**config.mk**
```make
export PLATFORM = ihp-sg13g2
export DESIGN_NAME = fifo_tx_pop_sequencer
export DESIGN_NICKNAME = d
export VERILOG_FILES = /design/src/rtl/fifo_tx_pop_sequencer.sv
export SDC_FILE = /design/constraint.sdc
export NUM_CORES = 1
export LEC_CHECK = 0
export ABC_AREA = 1
export BUFFER_PORTS_ARGS = -buffer_cell sg13g2_buf_2
export CAP_MARGIN = 25
export CORE_MARGIN = 20
export CORE_UTILIZATION = 55
export CTS_CLUSTER_DIAMETER = 150
export DETAILED_ROUTE_END_ITERATION = 8
export PLACE_DENSITY = 0.83
export SLEW_MARGIN = 20
export SYNTH_ARGS = -nofsm -noshare
export SYNTH_HDL_FRONTEND = slang
export SYNTH_SLANG_ARGS = --single-unit
```
**constraint.sdc**
```tcl
create_clock -name clk -period 3.9 [get_ports clk]
set_clock_uncertainty 0.15 [all_clocks]
set_input_delay 0 -clock clk [delete_from_list [all_inputs] [get_ports clk]]
set_output_delay 0 -clock clk [all_outputs]
set_load 0.02 [all_outputs]
```
**src/rtl/fifo_tx_pop_sequencer.sv**
```systemverilog
// Pop-side sequencer: pulls up to N words from the multi-pop FIFO and serialises them on a valid/ready stream.
// Optional feature macro: TX_POP_PREFETCH_EN (reload the stage on the last handshake of a burst).
module fifo_tx_pop_sequencer #(
  parameter int W  = 8,
  parameter int N  = 4,
  parameter int WN = $clog2(N+1)+1
) (
  input  logic           clk,
  input  logic           arstn,
  input  logic           en,
  input  logic [WN-1:0]  fifo_can_pop,
  input  logic [N*W-1:0] fifo_pop_data,
  output logic [WN-1:0]  fifo_pop,
  output logic [W-1:0]   tx_data,
  output logic           tx_valid,
  input  logic           tx_ready,
  output logic           busy,
  output logic [15:0]    tx_cnt
);

  localparam int IW = (N > 1) ? $clog2(N) : 1;

`ifdef TX_POP_PREFETCH_EN
  localparam bit PREFETCH = 1'b1;
`else
  localparam bit PREFETCH = 1'b0;
`endif

  typedef enum logic {EMPTY, DRAIN} state_t;

  state_t        state;
  logic [W-1:0]  stg [N];
  logic [IW-1:0] rd_idx;
  logic [WN-1:0] stg_cnt;
  logic [WN-1:0] avail;
  logic          hs;
  logic          last;

  always_comb begin
    avail = (fifo_can_pop > WN'(N)) ? WN'(N) : fifo_can_pop;
  end

  assign hs   = (state == DRAIN) && tx_ready;
  assign last = (stg_cnt == WN'(1));

  // Reset gates the pop request so nothing leaves the FIFO while the stage is being discarded.
  always_comb begin
    fifo_pop = '0;
    if (en && arstn) begin
      if (state == EMPTY)
        fifo_pop = avail;
      else if (PREFETCH && hs && last)
        fifo_pop = avail;
    end
  end

  always_ff @(posedge clk or negedge arstn) begin
    if (!arstn) begin
      state   <= EMPTY;
      stg_cnt <= '0;
      rd_idx  <= '0;
      tx_cnt  <= '0;
    end else begin
      case (state)
        EMPTY: begin
          if (fifo_pop != '0) begin
            state   <= DRAIN;
            stg_cnt <= fifo_pop;
            rd_idx  <= '0;
          end
        end
        DRAIN: begin
          if (tx_ready) begin
            tx_cnt <= tx_cnt + 16'd1;
            if (last) begin
              // fifo_pop is only nonzero here when prefetch reloads the stage
              rd_idx  <= '0;
              stg_cnt <= fifo_pop;
              if (fifo_pop == '0)
                state <= EMPTY;
            end else begin
              rd_idx  <= rd_idx + IW'(1);
              stg_cnt <= stg_cnt - WN'(1);
            end
          end
        end
        default: state <= EMPTY;
      endcase
    end
  end

  always_ff @(posedge clk) begin
    for (int i = 0; i < N; i++) begin
      if (WN'(i) < fifo_pop)
        stg[i] <= fifo_pop_data[i*W +: W];
    end
  end

  assign tx_valid = (state == DRAIN);
  assign busy     = tx_valid;
  assign tx_data  = tx_valid ? stg[rd_idx] : '0;

endmodule
```
==> results of run 1 <==
what timing repair did:
action	4_1_cts	5_1_grt
resized for setup	0	0
hold endpoints to repair	44	0
hold buffers	41	0
flip-flops by register name, indices dropped and copies added (netlist names):
register,flops
stg,32
busy,1
stg_cnt,4
tx_cnt,16
rd_idx,2
metal layers:
layer | share of wire | vias up | global-route usage | routed length [um]
Metal1 | - | 1200 | - | -
Metal2 | 0.56 | 1020 | 0.2229 | 5672
Metal3 | 0.41 | 44 | 0.1159 | 4124
Metal4 | 0.031 | 0 | 0.001875 | 312
Metal5 | 0 | - | 0 | 0
worst min path at each step:
stage,from,end,slack (ns)
after floorplan,arstn,busy$_DFF_PN0_,-0.05
after global placement,fifo_pop_data[23],stg[2][7]$_DFFE_PN_,0.02
after detailed placement,fifo_pop_data[23],stg[2][7]$_DFFE_PN_,0.02
after CTS,arstn,tx_cnt[3]$_DFFE_PN0P_,0.06
after global routing,arstn,tx_cnt[3]$_DFFE_PN0P_,0.05
final,arstn,tx_cnt[5]$_DFFE_PN0P_,0.06
report_power, final:
part           total (mW)  switching [mW]  internal [mW]
clock               0.197           0.111         0.0859
sequential           1.15          0.0820           1.07
combinational       0.595           0.342          0.252
total                1.94           0.535           1.40
cell type report:
class	instances	share of cell area
Sequential cell	55	0.4226
Multi-Input combinational cell	162	0.2635
Timing Repair Buffer	126	0.2211
Tie cell	33	0.03756
Inverter	38	0.03386
Clock buffer	9	0.02049
Clock inverter	1	0.0008537
layout by cell type (no fill, tap or decap), types with 3 or more instances in the layout:
cell type	count
o21ai_1	41
nand2_1	26
mux2_1	16
nor2_2	3
xnor2_1	10
buf_4	9
xor2_1	3
a21oi_1	33
buf_2	68
nor2_1	5
nand3_1	6
nor3_1	4
dlygate4sd3_1	41
tiehi	32
dfrbpq_1	55
nor2b_2	3
inv_1	36
buf_1	17
Yosys cell counts:
master,count
a21o_1,1
a21oi_1,33
buf_1,8
buf_2,2
buf_8,2
dfrbpq_1,55
inv_1,35
inv_2,2
inv_4,1
mux2_1,16
nand2_1,26
nand2_2,2
nand2b_1,2
nand3_1,6
nand3b_1,1
nand4_1,2
nor2_1,5
nor2_2,3
nor2b_1,2
nor2b_2,3
nor3_1,4
nor3_2,1
nor4_2,1
o21ai_1,41
tiehi,1
tielo,1
xnor2_1,10
xor2_1,3
metrics by stage:
stage	hold slack, ns	area, um^2	power (mW)	instances	worst slack [ns]
2_1_floorplan	-0.05299	4953	1.510	300	2.404
3_3_place_gp	0.01731	5570	1.694	373	2.373
3_5_place_dp	0.01785	5570	1.721	373	2.306
4_1_cts	0.06002	6376	1.942	424	2.044
5_1_grt	0.05312	6376	2.046	424	1.907
6_report	0.06313	6376	1.939	424	2.016
kinds of logic (layout without fill, tap and decap cells):
| logic type | Yosys count | after routing | share of synthesized area |
|---|---|---|---|
| AOI/OAI and AO/OA | 75 | 75 | 0.1447 |
| and+or+nand+nor | 58 | 58 | 0.1094 |
| DFF | 55 | 55 | 0.5698 |
| buffers and inverters | 50 | 174 | 0.07176 |
| muxes | 16 | 16 | 0.06140 |
| xor gates and xnor gates | 13 | 13 | 0.03991 |
| other | 2 | 33 | 0.003070 |
==> reports/qor.yml, run 1 <==
yosys.area.top_type: "dfrbpq_1"
crit_buf_inv: 5
worstPathArrival_ns: 1.83
drt-wirelength-per-cell_um: 23.84
cts_setup_buffers: 0
synth_area_leaders: "dfrbpq_1 (57%), o21ai_1 (7.9%), a21oi_1 (6.3%)"
clock_sinks: 55
synth_top_area_share: 0.5698
drc: 0
outcome: "finished clean"
gr-usage-all-layers: 0.08168
die_y_um: 132.7
fin_crit_sh: 0.4830
reg2reg_from: "busy$_DFF_PN0_"
rr_endpoint: "stg[2][5]$_DFFE_PN_"
multi_input_area_um2: 1680
worstPathRequired_ns: 3.84
grt_pass1_vias: 2396
clkTransAtPathRegs_ns: 0.05
grt_first_pass_wirelength_um: 15880
relSlewSlack: 0.8849
post-route-util: 0.7957
setup_tns_ns: 0
end_kind: "flip-flop"
crit_end: "stg[2][5]$_DFFE_PN_"
ys_seq_area_frac: 0.5698
wl_um: 10110
nets: 465
tap_cells: 0
tightest_slew_ns: 0.2885
start_util: 0.5901
max_stage_delay_ns: 0.42
std_cell_rows: 23
hold_path.class: "in2async"
die_w_um: 132.7
clkLatencyLatePin_ns: 0.22
dp_hpwl_um: 7458
globalRoute.totalOverflow: 0
numCtsBuffers: 9
netlist_area_um2: 4728
layout-drive-gt1-share: 0.2123
layout_min_cycle_time_ns: 1.884
worstSetupStartpoint: "busy$_DFF_PN0_"
antenna_cells: 0
vias_per_cell: 5.340
cp.depth: 10
drv_cap: 0
cts_tree: "done"
crit_type: "reg2reg"
dr.first_iter.drc_count: 141
dr_total_vias: 2264
area_growth_pct: 34.84
r2r_setup_slack_ns: 2.02
cp_top_family: "buffers and inverters"
hold_violations: 0
core_region_area_um2: 8012
ios: 70
worstPathCellList: "inv_2 > nand3_1 > inv_1 > o21ai_1 > dlygate4sd3_1 > inv_4 > a21o_1 > nand2_1 > dlygate4sd3_1 > o21ai_1"
crit_slowest_cell: "dlygate4sd3_1"
drv_slew: 0
fmax_ghz: 0.5309
antenna_left: 0
ir_drop_uv: 2197
drv_fanout: 0
worstPathMaxFanout: 6
ys_ff_latch: 55
synth.lib_cells_used.distinct: 28
antenna_found_initial: 0
seqCellArea_um2: 2694
syn_area_per_cell_um2: 17.58
rsz0062_at_grt: "false"
leakagePower_nw: 155.5
cp-start-kind: "flip-flop"
setup_violations: 0
rr_worst_depth: 10
htreeDepth: 3
fill_cells: 305
grt_max_degree: 9
synth_cells: 269
fp.dieArea_um2: 17610
cts_max_path_buffers: 2
place_congestion: 0.5273
powerDensity_nw_per_um2: 304.2
cts-root-buf: "buf_4"
synth_warnings: 1
drt-pass1-iter-count: 4
io_buffers: 68
(Power assumes the default switching activity.)
==> inputs of run 2 (changes only) <==
ABC_AREA = 0   (was 1)
CORE_UTILIZATION = 48   (was 55)
PLACE_DENSITY = 0.77   (was 0.83)
clock period = 1.53 ns   (was 3.9 ns; I/O delays follow)
==> run 2 against run 1 <==
Against the previous run:
- worst hold slack worse by 0.035 ns
- clock power grew to 2.5 times the previous value
- sequential cell count unchanged
- critical path depth decreased by 6
- cell area fell by 2.9%
- critical path type is now reg2out
- register-to-register slack worse by 1.8 ns
- area after synthesis fell by 2.5%
- setup slack got worse by 1.9 ns
==> reports/qor.yml, run 2 <==
worstPathArrival_ns: 1.25  # was 1.83 ns
layout_min_cycle_time_ns: 1.401
reg_top3: "stg: 32 flops, tx_cnt: 16 flops, stg_cnt: 4 flops"  # unchanged
crit_slowest_cell: "dfrbpq_1"  # was dlygate4sd3_1
hold_violations: 0  # unchanged
wl_um: 9147  # was 10,110 um
syn_area_per_cell_um2: 23.52  # was 17.58 um^2
relSlewSlack: 0.8805  # was 0.8849
top_register: "stg"  # unchanged
final_cell_mix: "buf_2 (69), dfrbpq_1 (55), dlygate4sd3_1 (36)"  # was buf_2 (68), dfrbpq_1 (55), o21ai_1 (41), dlygate4sd3_1 (41), inv_1 (36)
fin_crit_sh: 0.9156
rsz0062_at_grt: "false"  # unchanged
clkTransAtPathRegs_ns: 0.05  # about the same
cts_max_path_buffers: 2  # unchanged
htreeDepth: 3  # unchanged
io_buffers: 68  # unchanged
grt_pass1_vias: 1948  # was 2,396
antenna_cells: 0  # unchanged
grt_first_pass_wirelength_um: 14000  # was 15,880 um
netlist_area_um2: 4610  # was 4728 um^2
gr-usage-all-layers: 0.06749  # was 0.08168
clkLatencyLatePin_ns: 0.23  # was 0.22 ns
cts_tree: "done"  # unchanged
synth_cells: 196  # was 269
synth_area_leaders: "dfrbpq_1 (58%), mux2_1 (13%), mux4_1 (6.6%)"  # was dfrbpq_1 (57%), o21ai_1 (7.9%), a21oi_1 (6.3%)
drv_cap: 0  # unchanged
globalRoute.totalOverflow: 0  # unchanged
core_region_area_um2: 9208  # was 8012 um^2
crit_type: "reg2out"  # was reg2reg
cts_resized: 0  # unchanged
fp.dieArea_um2: 19050  # was 17,610 um^2
drv_fanout: 0  # unchanged
yosys.area.top_type: "dfrbpq_1"  # unchanged
nets: 386  # was 465
tap_cells: 0  # unchanged
die_w_um: 138.0  # was 132.7 um
dr.first_iter.drc_count: 102  # was 141
drt-pass1-iter-count: 4  # unchanged
cpMostUsedCell: "buf_2"
synth_common_cells: "dfrbpq_1 (55), mux2_1 (33), xnor2_1 (14), and2_1 (12)"  # was dfrbpq_1 (55), o21ai_1 (41), inv_1 (35), a21oi_1 (33), nand2_1 (26)
clock_sinks: 55  # unchanged
hold_path.class: "in2reg"  # was in2async
std_cell_rows: 25  # was 23
drt-wirelength-per-cell_um: 26.51  # was 23.84 um
powerDensity_nw_per_um2: 809.5  # was 304.2 nW/um^2
antenna_found_initial: 0  # unchanged
synth.lib_cells_used.distinct: 29  # was 28
worstPathRequired_ns: 1.38  # was 3.84 ns
grt_max_degree: 9  # unchanged
drc: 0  # unchanged
cts-root-buf: "buf_4"  # unchanged
dr_total_vias: 1775  # was 2,264
ys_ff_latch: 55  # unchanged
start_util: 0.5007  # was 0.5901
grt_use_metal2: 0.1826  # was 0.2229
layout-drive-gt1-share: 0.2377  # was 0.2123
synth-main-ff-cell: "dfrbpq_1"  # unchanged
numCtsBuffers: 9  # unchanged
layout_commonest_cell: "buf_2"  # unchanged
die_y_um: 138.0  # was 132.7 um
power_mw: 5.010  # was 1.939 mW
dp_hpwl_um: 6898  # was 7458 um
end_kind: "output port"  # was flip-flop
vias_per_cell: 5.145  # was 5.340
hold_ws_ns: 0.02772  # was 0.06313 ns
cp-start-kind: "flip-flop"  # unchanged
leakagePower_nw: 237.7  # was 155.5 nW
grt_use_metal4: 0  # was 0.001875
post-route-util: 0.6721  # was 0.7957
fmax_ghz: 0.7138
outcome: "finished clean"  # unchanged
ios: 70  # unchanged
tightest_slew_ns: 0.2996  # was 0.2885 ns
max_stage_delay_ns: 0.33  # was 0.42 ns
synth_warnings: 1  # unchanged
setup_tns_ns: 0  # unchanged
antenna_left: 0  # unchanged
largest_register_ffs: 32  # unchanged
grt_use_metal3: 0.09797  # was 0.1159
yosysMostFrequentCell: "dfrbpq_1"  # unchanged
worstPathCellList: "buf_2 > mux4_1 > and2_1 > buf_2"  # was inv_2 > nand3_1 > inv_1 > o21ai_1 > dlygate4sd3_1 > inv_4 > a21o_1 > nand2_1 > dlygate4sd3_1 > o21ai_1
ys_seq_area_frac: 0.5844  # was 0.5698
setup_violations: 0  # unchanged
synth_top_area_share: 0.5844  # was 0.5698
grt-busiest-layer: "Metal2"  # unchanged
drv_slew: 0  # unchanged
worstPathMaxFanout: 8  # was 6
ir_drop_uv: 5405  # was 2197 uV
place_congestion: 0.5405  # was 0.5273
area_growth_pct: 34.24  # was 34.84%
run 2: cell families after synthesis:
logic type | share of synthesized area
mux | 0.1960
flops | 0.5844
other cells | 0.003148
buf+inv | 0.02755
simple gates | 0.1082
compound gates | 0.02715
xor+xnor | 0.05352
run 2: worst paths after layout:
| kind | from | endpoint | slack (ns) | cells after the start |
|---|---|---|---|---|
| setup / recovery | rd_idx[0]$_DFFE_PN0P_ | tx_data[2] | 0.13 | 4 |
| hold / removal | fifo_can_pop[2] | stg_cnt[0]$_DFFE_PN0P_ | 0.03 | 5 |
| setup reg to reg | busy$_DFF_PN0_ | stg_cnt[1]$_DFFE_PN0P_ | 0.18 | 5 |
| hold reg to reg | tx_cnt[15]$_DFFE_PN0P_ | tx_cnt[15]$_DFFE_PN0P_ | 0.14 | 1 |
| max in group asynchronous | arstn | tx_cnt[9]$_DFFE_PN0P_ | 0.55 | 4 |
| min in group asynchronous | arstn | tx_cnt[1]$_DFFE_PN0P_ | 0.17 | 2 |
run 2: final cells by class:
class,count,area (um^2)
clock buffers,9,130.6
multi-input cells,122,1774
clock inverters,1,5.443
repair buffers,117,1301
inverters,8,43.55
tie cells,33,239.5
fillers,409,3019
flip-flops and latches,55,2694
run 2: what timing repair did:
item	in CTS	in global routing
setup endpoints to repair	0	0
setup buffers	0	0
hold endpoints to repair	39	0
hold buffers	36	0
run 2: critical path, delay by kind of cell (launching register included):
family	cells	cell delay [ns]
and+or+nand+nor	1	0.10
muxes	1	0.26
buffers and inverters	2	0.34
DFF	1	0.33
run 2: stage by stage:
stage                     setup slack, ns  std cells  cell area (um^2)
after floorplan                    0.1708        227              4835
after global routing              0.04070        345              6189
final                              0.1291        345              6189
after CTS                          0.1264        345              6189
after detailed placement           0.1630        299              5465
after global placement             0.2258        299              5465
run 2: power breakdown:
part	total [mW]	internal [mW]	switching, mW
combinational	1.48	0.871	0.610
clock	0.502	0.219	0.283
sequential	3.03	2.74	0.291
run 2: routing by layer:
layer,wire [um],up-vias
Metal5,0,-
Metal4,30,0
Metal3,3803,10
Metal2,5314,763
Metal1,-,1002
